[config.mk]
export PLATFORM = asap7
export DESIGN_NAME = sub16se_pipe
export DESIGN_NICKNAME = d
export VERILOG_FILES = /design/src/rtl/sub16se_pkg.sv /design/src/rtl/sub16se_pipe_slice.sv /design/src/rtl/sub16se_pipe.sv
export SDC_FILE = /design/constraint.sdc
export NUM_CORES = 1
export LEC_CHECK = 0
export BUFFER_PORTS_ARGS = -buffer_cell BUFx2_ASAP7_75t_R
export CAP_MARGIN = 20
export CORE_MARGIN = 1
export CORE_UTILIZATION = 45
export CORNER = TC
export DETAILED_ROUTE_END_ITERATION = 8
export PLACE_DENSITY = 0.79
export SLEW_MARGIN = 0
export SYNTH_ARGS = -nofsm -noshare
export SYNTH_HDL_FRONTEND = slang
export SYNTH_HIERARCHICAL = 1
export SYNTH_MINIMUM_KEEP_SIZE = 0
export SYNTH_SLANG_ARGS = --single-unit
[constraint.sdc]
# times in ps, capacitances in fF
create_clock -name clk -period 470 [get_ports clk]
set_clock_uncertainty 20 [all_clocks]
set_input_delay 23.5 -clock clk [delete_from_list [all_inputs] [get_ports clk]]
set_output_delay 23.5 -clock clk [all_outputs]
set_load 10 [all_outputs]
[src/rtl/sub16se_pkg.sv]
// Shared constants and the approximate-subtract reference function for sub16se_pipe.
// approx_sub is the single definition of the arithmetic used by the datapath.
package sub16se_pkg;

    localparam int WIDTH_DEF = 16;
    localparam int LSB_DEF   = 4;
    localparam int HI_W      = WIDTH_DEF - LSB_DEF + 1;

    // Low LSB bits pass a through; b's low field only feeds the borrow hint into the high field.
    function automatic logic [WIDTH_DEF:0] approx_sub(
        input logic [WIDTH_DEF-1:0] a,
        input logic [WIDTH_DEF-1:0] b
    );
        logic            hint_s;
        logic [HI_W-1:0] d_hi_s;
        hint_s = ~a[LSB_DEF-1] & b[LSB_DEF-1];
        d_hi_s = {a[WIDTH_DEF-1], a[WIDTH_DEF-1:LSB_DEF]}
               - {b[WIDTH_DEF-1], b[WIDTH_DEF-1:LSB_DEF]}
               - {{(HI_W-1){1'b0}}, hint_s};
        return {d_hi_s, a[LSB_DEF-1:0]};
    endfunction

endpackage

[src/rtl/sub16se_pipe_slice.sv]
// One valid/ready register stage; ready is combinational from the downstream ready.
module pipe_slice #(
    parameter int DW = 8
) (
    input  logic          clk,
    input  logic          rst,
    input  logic          in_valid,
    output logic          in_ready,
    input  logic [DW-1:0] in_data,
    output logic          out_valid,
    input  logic          out_ready,
    output logic [DW-1:0] out_data
);
    import sub16se_pkg::*;

    logic          valid_r;
    logic [DW-1:0] data_r;
    logic          advance_s;

    assign advance_s = !valid_r || out_ready;
    assign in_ready  = advance_s;
    assign out_valid = valid_r;
    assign out_data  = data_r;

    // Stage register: loads whenever the slot is empty or being drained this cycle.
    always_ff @(posedge clk) begin
        if (rst) begin
            valid_r <= 1'b0;
            data_r  <= {DW{1'b0}};
        end else if (advance_s) begin
            valid_r <= in_valid;
            if (in_valid) begin
                data_r <= in_data;
            end
        end
    end

endmodule

[src/rtl/sub16se_pipe.sv]
// Two-stage pipelined approximate signed subtractor: S1 splits the operands and
// forms the borrow hint, S2 registers the high-field subtraction.
module sub16se_pipe
    import sub16se_pkg::*;
#(
    parameter int WIDTH = WIDTH_DEF,
    parameter int LSB   = LSB_DEF
) (
    input  logic             clk,
    input  logic             rst,
    input  logic             in_valid,
    output logic             in_ready,
    input  logic [WIDTH-1:0] in_a,
    input  logic [WIDTH-1:0] in_b,
    output logic             out_valid,
    input  logic             out_ready,
    output logic [WIDTH:0]   out_d
);
    localparam int HW   = WIDTH - LSB;
    localparam int S1_W = 2 * HW + 1 + LSB;

    logic              hint_s;
    logic [S1_W-1:0]   s1_in_s;
    logic [S1_W-1:0]   s1_q_s;
    logic              s1_ready_s;
    logic              s1_valid_s;
    logic              s2_ready_s;
    logic [HW-1:0]     a_hi_s;
    logic [HW-1:0]     b_hi_s;
    logic              hint_q_s;
    logic [LSB-1:0]    a_lo_s;
    logic [WIDTH-1:0]  a_rec_s;
    logic [WIDTH-1:0]  b_rec_s;
    logic [WIDTH:0]    d_s;

    assign hint_s   = ~in_a[LSB-1] & in_b[LSB-1];
    assign s1_in_s  = {in_a[WIDTH-1:LSB], in_b[WIDTH-1:LSB], hint_s, in_a[LSB-1:0]};
    assign in_ready = s1_ready_s & ~rst;

    pipe_slice #(.DW(S1_W)) u_s1 (
        .clk       (clk),
        .rst       (rst),
        .in_valid  (in_valid),
        .in_ready  (s1_ready_s),
        .in_data   (s1_in_s),
        .out_valid (s1_valid_s),
        .out_ready (s2_ready_s),
        .out_data  (s1_q_s)
    );

    assign a_hi_s   = s1_q_s[S1_W-1 -: HW];
    assign b_hi_s   = s1_q_s[S1_W-1-HW -: HW];
    assign hint_q_s = s1_q_s[LSB];
    assign a_lo_s   = s1_q_s[LSB-1:0];
    assign a_rec_s  = {a_hi_s, a_lo_s};

    // Rebuild a subtrahend whose low field reproduces the stored borrow bit; a set borrow means a's top low bit is clear.
    always_comb begin
        b_rec_s        = {b_hi_s, {LSB{1'b0}}};
        b_rec_s[LSB-1] = hint_q_s;
    end

    assign d_s = approx_sub(a_rec_s, b_rec_s);

    pipe_slice #(.DW(WIDTH + 1)) u_s2 (
        .clk       (clk),
        .rst       (rst),
        .in_valid  (s1_valid_s),
        .in_ready  (s2_ready_s),
        .in_data   (d_s),
        .out_valid (out_valid),
        .out_ready (out_ready),
        .out_data  (out_d)
    );

endmodule
Word level (Yosys, flattened, before mapping)
Index checks and enable logic that the tools add are counted.
{"block": "op_classes", "add_sub_neg": 2, "n_bitwise": 6, "n_reduce_logical": 6}
{"operator": "subtractor 12 x 12 -> 13 bit", "count": 1}
{"operator": "subtractor 13 x 1 -> 13 bit", "count": 1}
{"operator": "AND reduction 2 bit", "count": 2}
{"operator": "bitwise AND 1 bit", "count": 3}
{"operator": "NOT 1 bit", "count": 3}
{"operator": "zero test 1 bit", "count": 2}
{"operator": "logical OR 1 bit", "count": 2}
{"block": "word_totals", "input_bits": 36, "elab_cells": 18, "output_inout_bits": 19, "ff_bits": 48}

Depth between registers and ports, before layout
Gate-level depths: netlist of run 1.
{"block": "logic_depth", "depth_word": 4, "ltp_mapped": 14, "mapped_depth_nobuf": 14}

By module
The synthesis of run 1 kept the hierarchy.
{"mod": "pipe_slice at u_s1", "seq_area_each_um2": 8.748, "area_each_um2": 17.481, "cells_each": 134, "n_inst": 1}
{"mod": "sub16se_pipe", "seq_area_each_um2": 0.000, "area_each_um2": 12.947, "cells_each": 120, "n_inst": 1}
{"mod": "pipe_slice at u_s2", "seq_area_each_um2": 5.249, "area_each_um2": 10.512, "cells_each": 81, "n_inst": 1}

Least setup slack after synthesis of run 1
No wires, ideal clock.
{"block": "synth_timing", "path_type": "register to register", "from": "register u_s1.data_r[3] (netlist: u_s1/out_data[3])", "to": "register u_s2.data_r[12] (netlist: u_s2/out_data[12])", "arrival_ps": 391.1, "path_slack_ps": 41.9, "path_stages_with_launch": 15, "path_buffers": 0, "required_ps": 433.0, "setup_time_ps": 17.0, "period_less_slack_ps": 428.1, "path_cell_list": "DFFHQNx1 -> INVx1 -> INVx1 -> AND2x2 -> FAx1 -> INVx1 -> FAx1 -> MAJx2 -> MAJx2 -> OR3x1 -> AO32x1 -> XOR2x2 -> OA211x2 -> AO21x1 -> AND2x2"}
{"block": "synth_via", "elab_chain_cells": 3}
{"item": "start, declared", "line": "sub16se_pipe_slice.sv:17", "rtl": "logic [DW-1:0] data_r;"}
{"item": "start signal, assigned", "line": "sub16se_pipe_slice.sv:29", "rtl": "data_r <= {DW{1'b0}};"}
{"item": "start signal, assigned", "line": "sub16se_pipe_slice.sv:33", "rtl": "data_r <= in_data;"}
{"item": "NOT 1 bit", "line": "sub16se_pkg.sv:16", "rtl": "hint_s = ~a[LSB_DEF-1] & b[LSB_DEF-1];"}
{"item": "bitwise AND 1 bit", "line": "sub16se_pkg.sv:16"}
{"item": "subtractor 13 x 1 -> 13 bit", "line": "sub16se_pkg.sv:19", "rtl": "- {{(HI_W-1){1'b0}}, hint_s};"}
{"item": "named net d_s[12]", "line": "sub16se_pipe.sv:34", "rtl": "logic [WIDTH:0] d_s;"}
{"item": "end signal, assigned", "line": "sub16se_pipe_slice.sv:29"}
{"item": "end signal, assigned", "line": "sub16se_pipe_slice.sv:33"}
{"item": "end, declared", "line": "sub16se_pipe_slice.sv:17"}
The timed path passes the listed nets, and every way through them passes these cells.
A chain may end at the register's enable or synchronous reset.

Final worst setup path of run 1
Ends and elaborated chain as after synthesis.

==> metrics, run 1 <==
status completed; max-cap viol count 0; endpoints failing setup 0; cell type of the slowest stage on the worst timing path DFFHQNx1_ASAP7_75t_R; CP peak stage delay 65 ps; final instance area 52.2 um2; gate count of the mapped netlist 335; number of buffers inserted during clock tree synthesis 5; worst setup path category reg -> reg; master cell of the clock root buffer BUFx2_ASAP7_75t_R; proportion of layout cells with a drive suffix above 1 54.2%; Initial Util 45.6%; worst hold path class in -> reg; standard cell core area 89.8 um2; global-route usage over all layers around 6.3%; most frequent CP cell INVx1_ASAP7_75t_R; portion of total power attributed to the clock network 26.2%; unrepaired setup endpoints after global routing no; sequential power share ~37%; area of the mapped netlist 40.9 um2; Cell Rows 35; number of buffer cells added on primary ports 51; Seq cells post-synth 48; post-detailed-route DRC marker count 0; via count of the first global-routing pass 2868; worst-case vdd ir drop 2.29 mV; count of boundary I/O pins 55; CP Data Arrival Time 482 ps; net count of the mapped netlist 373; largest family of logic cells by synthesized area compound AO/OA/AOI/OAI gates; total cell area at the placement stage 45.3 um2; share of the synthesized netlist area taken by xor and xnor gates 11.4%; H-tree lvl count 2; adder-cell share of the synthesized area 2.96%; sequential-to-total area share from yosys stat 34.2%; number of buffers and inverters on the critical path 3; number of iterations in the first detailed-routing pass 3; final slew viol count 0; routed wirelength normalized by instance count roughly 1.3 um; CP required 498 ps; maximum clock frequency 2200 MHz; clock tree from TritonCTS done; number of hold violations in the final report 0; drt total wl approximately 670 um; share of synthesized cell area in and, or, nand and nor gates 16.6%; hold slack 2.95 ps; Clock Path Buffers 2; largest net degree at the start of global routing between 50 and 60; number of inserted filler cells in the final layout slightly above 500; antenna diode instance count 0; initial drt markers 68; Horiz. Die Dim 11.5 um; Switching Share between 20% and 30%; kind of end point of the critical path flop; complex-gate fraction of the synthesized area 23.2%; Final min period 454 ps; cell area power density 7110 nW/um2; final RePlAce weighted congestion 0.537; Slew Limit Headroom a little under a fifth; vias ~3000; Layout Area Growth over Synthesis 27.5%; Layout Cells excl Fill 526; Power Internal about 0.26 mW; pre-CTS setup slack 17.4 ps; Combinational Power Share 36.7%; DP Cell Count 442; global-route wire length before repair ~1.2 mm; Ys Warns 34; height of the die 11.5 um; remaining antenna violation count 0; NumNets Final 493; Final WS setup about 16 ps; number of sinks driven by the clock tree 48; DIE AREA about 130 um2; total global routing overflow 0; number of vias per cell 5.78; Post-Route Setup TNS 0 ps; kind of cell adding the most delay to the critical path adder cells; switching pwr 0.111 mW; actual transition at the worst max-transition pin 260 ps; ordered cell list for the critical path INVx1, INVx1, AND2x2, FAx1, INVx1, FAx1, MAJx2, MAJx2, OR3x1, AO32x1, XOR2x2, OA211x2, AO21x1, AND2x2; startpoint kind of the worst setup timing path flop; period utilisation layout about 97%; count of cell types in the netlist 30; Total Power 0.371 mW; Synth Area per Inst about 0.12 um2; later-pin clock latency in the skew report about 58 ps; clock-pin slew on the worst setup and hold paths between 40 and 50 ps; Static Leak 42.4 nW; largest fanout on the critical path 3; half-perimeter wire length after detailed placement 482 um; fin util 58.1%
-- tightest hold or removal path, stage by stage --
cell                 delay, ps
BUFx2_ASAP7_75t_R           13
BUFx2_ASAP7_75t_R           20
BUFx2_ASAP7_75t_R           21
AOI21x1_ASAP7_75t_R          8
BUFx2_ASAP7_75t_R           17
-- registers in the layout (all words and copies together) (netlist names) --
signal          cells
u_s1/out_data      29
u_s2/out_data      17
u_s1/out_valid      1
u_s2/out_valid      1
-- routing by layer --
layer  share of wire [%]  routed length [um]  track usage (%)
M2                    42                 281             14.6
M3                    47                 318             12.1
M4                   7.3                  49             1.88
M5                   3.7                  25             2.17
M6                     0                   0                0
M7                     0                   0                0
-- synth_stat cells --
master	count	share of area [%]
INVx1_ASAP7_75t_R	74	7.9
OAI21x1_ASAP7_75t_R	5	1.4
OA33x2_ASAP7_75t_R	1	0.36
OR3x1_ASAP7_75t_R	3	0.64
XNOR2x1_ASAP7_75t_R	2	0.85
BUFx6f_ASAP7_75t_R	3	1.1
FAx1_ASAP7_75t_R	2	1.0
AOI22x1_ASAP7_75t_R	1	0.36
NOR2x1_ASAP7_75t_R	3	0.64
AND2x2_ASAP7_75t_R	13	2.8
BUFx2_ASAP7_75t_R	10	1.8
MAJx3_ASAP7_75t_R	1	0.36
AO21x1_ASAP7_75t_R	14	3.0
OA21x2_ASAP7_75t_R	7	1.7
OR2x2_ASAP7_75t_R	7	1.5
OA211x2_ASAP7_75t_R	49	14
NAND2x1_ASAP7_75t_R	47	10
BUFx3_ASAP7_75t_R	1	0.21
AND3x1_ASAP7_75t_R	1	0.21
XOR2x2_ASAP7_75t_R	11	4.3
DFFHQNx1_ASAP7_75t_R	48	34
AO211x2_ASAP7_75t_R	1	0.57
XNOR2x2_ASAP7_75t_R	16	6.3
OAI22x1_ASAP7_75t_R	1	0.36
AO32x1_ASAP7_75t_R	2	0.57
AND5x1_ASAP7_75t_R	2	0.57
OR4x1_ASAP7_75t_R	1	0.25
MAJx2_ASAP7_75t_R	5	1.6
BUFx12f_ASAP7_75t_R	1	0.64
AOI21x1_ASAP7_75t_R	3	0.85
-- cells by family after synthesis --
logic type / Yosys count
xor gates and xnor gates: 29
DFF: 48
AOI/OAI and AO/OA: 84
and+or+nand+nor: 77
buffers and inverters: 89
adders and majority gates: 8
-- cell type report --
cell class	count	area, um2	share of cell area, %
multi-input cells	198	22.2	42.5
clock buffers	8	1.36	2.60
flip-flops and latches	48	14.0	26.8
well taps	70	2.04	3.91
repair buffers	128	9.36	17.9
inverters	74	3.24	6.20
-- power by group through the flow --
stage               sequential, mW  combinational (mW)  clock [mW]
floorplan                    0.142               0.112           0
global placement             0.143               0.124           0
detailed placement           0.143               0.125           0
CTS                          0.138               0.134      0.0981
global route                 0.138               0.143       0.102
finish                       0.138               0.136      0.0972
-- timing repair --
action / 4_1_cts / 5_1_grt
endpoints found under the hold margin: 30 / 12
setup buffers: 0 / 1
endpoints found under the setup margin: 0 / 1
hold buffers: 63 / 12
gates resized for setup: 0 / 0
-- placed cells by master, fill, tap and decap left out, drive strengths merged, types with 5 or more instances in the layout --
| master | count |
|---|---|
| BUF | 136 |
| INV | 74 |
| OA211 | 49 |
| DFFHQN | 48 |
| NAND2 | 47 |
| XNOR2 | 18 |
| AO21 | 14 |
| AND2 | 13 |
| XOR2 | 11 |
| OA21 | 7 |
| OR2 | 7 |
| MAJ | 6 |
| OAI21 | 5 |
-- final timing paths --
check | from | end | slack [ps] | cells past startpoint
worst max register to register | u_s1/out_data[3] | u_s2/out_data[12] | 16 | 14
worst min-delay path | rst | u_s2/out_valid | 3 | 5
worst min register to register | u_s1/out_data[2] | u_s2/out_data[2] | 56 | 2
worst max-delay path | u_s1/out_data[3] | u_s2/out_data[12] | 16 | 14
Note: power is estimated with default switching activity, not from simulation.
==> run 2, diff against run 1 <==
--- a/config.mk
+++ b/config.mk
@@ -12,2 +12,3 @@
 export CORNER = TC
+export CTS_BUF_LIST = BUFx8_ASAP7_75t_R
 export DETAILED_ROUTE_END_ITERATION = 8
==> constraint.sdc (replaced) <==
# times in ps, capacitances in fF
create_clock -name clk -period 470 [get_ports clk]
set_clock_uncertainty 20 [all_clocks]
set_input_delay 141 -clock clk [delete_from_list [all_inputs] [get_ports clk]]
set_output_delay 141 -clock clk [all_outputs]
set_load 10 [all_outputs]
==> run 2 against run 1 <==
Clock-buffer cell count fell by 3; wire length decreased by 10%; clock power decreased by 20%; worst setup slack gained 6.9 ps; register-to-register slack improved by 7 ps; non-clock buffer count decreased by 75; final area down 11%; sequential share of layout area up 3.3 points; first-iteration DRC count is 19% higher; cell count decreased by 14%; largest power group unchanged; highest routed layer unchanged.
==> metrics, run 2 (synthesis results as in run 1) <==
later-pin clock latency in the skew report 49 ps; worst hold path depth 2; Initial Util 45.6%; maximum clock frequency 2240 MHz; worst-case vdd ir drop around 2.1 mV; number of hold violations in the final report 0; number of sinks driven by the clock tree 48; commonest non-fill, non-tap cells in the layout INVx1_ASAP7_75t_R (74), BUFx2_ASAP7_75t_R (51), OA211x2_ASAP7_75t_R (49); number of iterations in the first detailed-routing pass 3; global-route wire length before repair 1.03 mm; Slew Limit Headroom 50.9%; Horiz. Die Dim about 12 um; hold slack between 50 and 60 ps; kind of end point of the critical path flop; global-route usage over all layers 5.63%; Cell Rows 35; H-tree lvl count 2; worst setup path category reg -> reg; worst r2r path cells 14; M3 GRT Util 10.2%; unrepaired setup endpoints after global routing no; CP required 497 ps; DIE AREA 133 um2; vias roughly 2600; capture instance of the worst register-to-register path u_s2/out_data[12]; final RePlAce weighted congestion 0.523; actual transition at the worst max-transition pin 157 ps; cell area power density approximately 7400 nW/um2; number of buffer cells added on primary ports 51; number of inserted filler cells in the final layout 499; final slew viol count 0; worst hold path class reg -> reg; height of the die around 12 um; via count of the first global-routing pass 2527; endpoints failing setup 0; startpoint of the most critical register-to-register path u_s1/out_data[3]; max-cap viol count 0; register-to-register setup slack approximately 23 ps; Clock Path Buffers 2; status completed; number of buffers inserted during clock tree synthesis 5; CP Data Arrival Time 474 ps; post-detailed-route DRC marker count 0; Final min period 447 ps; Endpoint, Worst Hold u_s2/out_data[1]; M2 routing resource usage after global routing a little over an eighth; cts hold-fix bufs 0; M4 global-route usage 2.09%; startpoint kind of the worst setup timing path flop; count of boundary I/O pins 55; NumNets Final ~420; max reg flops 29; post_cts resized 0; number of vias per cell 5.88; Static Leak 36.8 nW; total global routing overflow 0; antenna diode instance count 0; post-CTS repair timing setup buffer count 0; initial drt markers 81; DP Cell Count approximately 440; most frequent standard cell in the layout excluding fill and tap cells INVx1_ASAP7_75t_R; routed wirelength normalized by instance count 1.35 um; period utilisation layout between 90% and 100%; clock-pin slew on the worst setup and hold paths between 15 and 20 ps; fin util between 50% and 60%; half-perimeter wire length after detailed placement 475 um; final instance area about 46 um2; drt total wl just over 600 um; master cell of the clock root buffer BUFx8_ASAP7_75t_R; Post-Route Setup TNS 0 ps; standard cell core area 89.8 um2; largest net degree at the start of global routing 58; proportion of layout cells with a drive suffix above 1 roughly 45%; total cell area at the placement stage 45.4 um2; remaining antenna violation count 0; Layout Cells excl Fill 450; origin of the worst min-delay path u_s1/out_data[1]; Layout Area Growth over Synthesis 13.4%; largest fanout on the critical path 3; most used routing layer M2; clock tree from TritonCTS done
[run 2: how the worst max path moves through the flow]
stage | endpoint | from
final | u_s2/out_data[12] | u_s1/out_data[3]
after global routing | u_s2/out_data[12] | u_s1/out_data[3]
after CTS | u_s2/out_data[12] | u_s1/out_data[3]
after detailed placement | u_s2/out_data[12] | u_s1/out_data[3]
after global placement | u_s2/out_data[12] | u_s1/out_data[3]
after floorplan | u_s2/out_data[12] | u_s1/out_data[3]
[run 2: layout make-up]
cell class / instances / area, um2 / share of cell area (%)
well taps: 70 / 2.04 / 4.40
clock inverters: 2 / 0.146 / 0.314
clock buffers: 5 / 0.875 / 1.88
inverters: 74 / 3.24 / 6.97
flip-flops and latches: 48 / 14.0 / 30.1
repair buffers: 53 / 3.95 / 8.51
multi-input cells: 198 / 22.2 / 47.8
[run 2: report_power, final]
group	internal, mW	switching [mW]
logic	0.0638	0.0608
clock network	0.0381	0.0398
registers	0.132	0.00663
total	0.234	0.107
[run 2: routing by layer]
layer,wire (um),part of all wire [%],vias to the layer above
M6,0,0,0
M3,261,43,109
M7,0,0,-
M1,-,-,1158
M5,28,4.6,0
M2,271,45,1347
M4,45,7.4,32
[run 2: worst max-delay path: stages (launching register included)]
cell and delay, ps:
DFFHQNx1_ASAP7_75t_R 58, INVx1_ASAP7_75t_R 16, INVx1_ASAP7_75t_R 10, AND2x2_ASAP7_75t_R 22, FAx1_ASAP7_75t_R 21, INVx1_ASAP7_75t_R 19
FAx1_ASAP7_75t_R 29, MAJx2_ASAP7_75t_R 41, MAJx2_ASAP7_75t_R 33, OR3x1_ASAP7_75t_R 32, AO32x1_ASAP7_75t_R 39, XOR2x2_ASAP7_75t_R 30
OA211x2_ASAP7_75t_R 34, AO21x1_ASAP7_75t_R 22, AND2x2_ASAP7_75t_R 19
[run 2: per-stage QoR]
| stage | total power, mW | setup slack, ps |
|---|---|---|
| after floorplan | 0.254 | 41.9 |
| after global placement | 0.267 | 21.5 |
| after detailed placement | 0.268 | 19.8 |
| after CTS | 0.344 | 20.6 |
| after global routing | 0.352 | 10.2 |
| final | 0.341 | 22.6 |
==> run 3, diff against run 2 <==
- RECOVER_POWER: default -> 50
==> run 3 against run 2 <==
Cell count unchanged; fmax about the same; largest cell class unchanged; final area decreased by 0.19%; sequential share of layout area increased by 0.057 points; combinational power about the same; register-to-register slack about the same; critical path depth unchanged; sequential power about the same; critical endpoint unchanged.
==> metrics, run 3 (synthesis results as in run 1) <==
status completed; number of sinks driven by the clock tree 48; number of vias per cell about 6; remaining antenna violation count 0; Static Leak ~37 nW; most frequent standard cell in the layout excluding fill and tap cells INVx1_ASAP7_75t_R; count of boundary I/O pins 55; Slew Limit Headroom 17.0%; most frequent CP cell INVx1_ASAP7_75t_R; Final min period 448 ps; area occupied by registers 14.0 um2; CP Data Arrival Time 474 ps; worst r2r path cells 14; Layout Area Growth over Synthesis 13.2%; NumNets Final between 400 and 500; number of buffer cells added on primary ports 51; proportion of layout cells with a drive suffix above 1 45.0%; area of the multi-input gates 22.2 um2; unrepaired setup endpoints after global routing no; number of buffers inserted during clock tree synthesis 5; commonest non-fill, non-tap cells in the layout INVx1_ASAP7_75t_R (74), BUFx2_ASAP7_75t_R (53), OA211x2_ASAP7_75t_R (49); M2 routing resource usage after global routing a little over an eighth; Clock Path Buffers 2; total cell area at the placement stage 45.4 um2; largest net degree at the start of global routing just under 60; worst hold path depth 2; ordered cell list for the critical path INVx1, INVx1, AND2x2, FAx1, INVx1, FAx1, MAJx2, MAJx2, OR3x1, AO32x1, XOR2x2, OA211x2, AO21x1, AND2x2; hold slack 59.8 ps; Post-Route Setup TNS 0 ps; clock-pin slew on the worst setup and hold paths 19 ps; master cell of the clock root buffer BUFx8_ASAP7_75t_R; post_cts resized 0; CP peak stage delay between 50 and 60 ps; most used routing layer M2; H-tree lvl count 2; kind of end point of the critical path flop; maximum clock frequency 2230 MHz; max-cap viol count 0; cell area power density 7370 nW/um2; worst setup path category reg -> reg; M4 global-route usage 2.09%; initial drt markers just over 90; global-route wire length before repair 1.03 mm; DIE AREA around 130 um2; routed wirelength normalized by instance count 1.35 um; via count of the first global-routing pass 2527; number of hold violations in the final report 0; number of inserted filler cells in the final layout 501; actual transition at the worst max-transition pin 266 ps; worst-case vdd ir drop 2.10 mV; standard cell core area 89.8 um2; antenna diode instance count 0; CP required 496 ps; vias roughly 2600; period utilisation layout between 90% and 100%; later-pin clock latency in the skew report 49 ps; height of the die 11.5 um; worst hold path class reg -> reg; post-CTS repair timing setup buffer count 0; largest fanout on the critical path 3; Initial Util 45.6%; final instance area 46.3 um2; total global routing overflow 0; number of iterations in the first detailed-routing pass 3; drt total wl 607 um; global-route usage over all layers 5.63%; final slew viol count 0; cts hold-fix bufs 0; max reg flops 29; startpoint kind of the worst setup timing path flop; Cell Rows 35; M3 GRT Util 10.2%; final RePlAce weighted congestion 0.523; Horiz. Die Dim 11.5 um; cell type of the slowest stage on the worst timing path DFFHQNx1_ASAP7_75t_R; endpoints failing setup 0; half-perimeter wire length after detailed placement 475 um; clock tree from TritonCTS done; post-detailed-route DRC marker count 0
run 3: stage by stage:
| step | utilization [%] | power, mW | instances | setup WS, ps |
|---|---|---|---|---|
| final | 51.6 | 0.342 | 450 | 22.3 |
| after global routing | 51.6 | 0.353 | 450 | 9.90 |
| after CTS | 51.7 | 0.344 | 450 | 20.6 |
| after detailed placement | 50.6 | 0.268 | 443 | 19.8 |
| after global placement | 50.6 | 0.267 | 443 | 21.5 |
| after floorplan | - | 0.254 | 335 | 41.9 |
run 3: path summary, 6_finish.rpt:
path | from | end | slack [ps]
setup reg to reg | u_s1/out_data[3] | u_s2/out_data[12] | 22
setup / recovery | u_s1/out_data[3] | u_s2/out_data[12] | 22
hold / removal | u_s1/out_data[1] | u_s2/out_data[1] | 60
hold reg to reg | u_s1/out_data[1] | u_s2/out_data[1] | 60
run 3: final cells by class:
cell class              count  area share, %
clock buffers               5           1.89
clock inverters             2          0.315
inverters                  74           6.98
multi-input cells         198           47.9
flip-flops and latches     48           30.2
well taps                  70           4.40
repair buffers             53           8.34
run 3: where the power goes:
part           total, mW  switching [mW]  internal [mW]
combinational      0.125          0.0608         0.0641
sequential         0.139         0.00663          0.132
clock             0.0779          0.0397         0.0381
run 3: worst max-delay path, delay by kind of cell (launching register included):
kind                       cells  cell delay, ps
DFF                            1              58
and+or+nand+nor                3              73
AOI/OAI and AO/OA              3              96
xor gates and xnor gates       1              29
buffers and inverters          3              45
adders and majority gates      4             124
run 3: metal layers:
layer / share of wire (%) / wire (um)
M7: 0 / 0
M6: 0 / 0
M5: 4.4 / 27
M4: 7.2 / 44
M3: 44 / 266
M2: 44 / 269
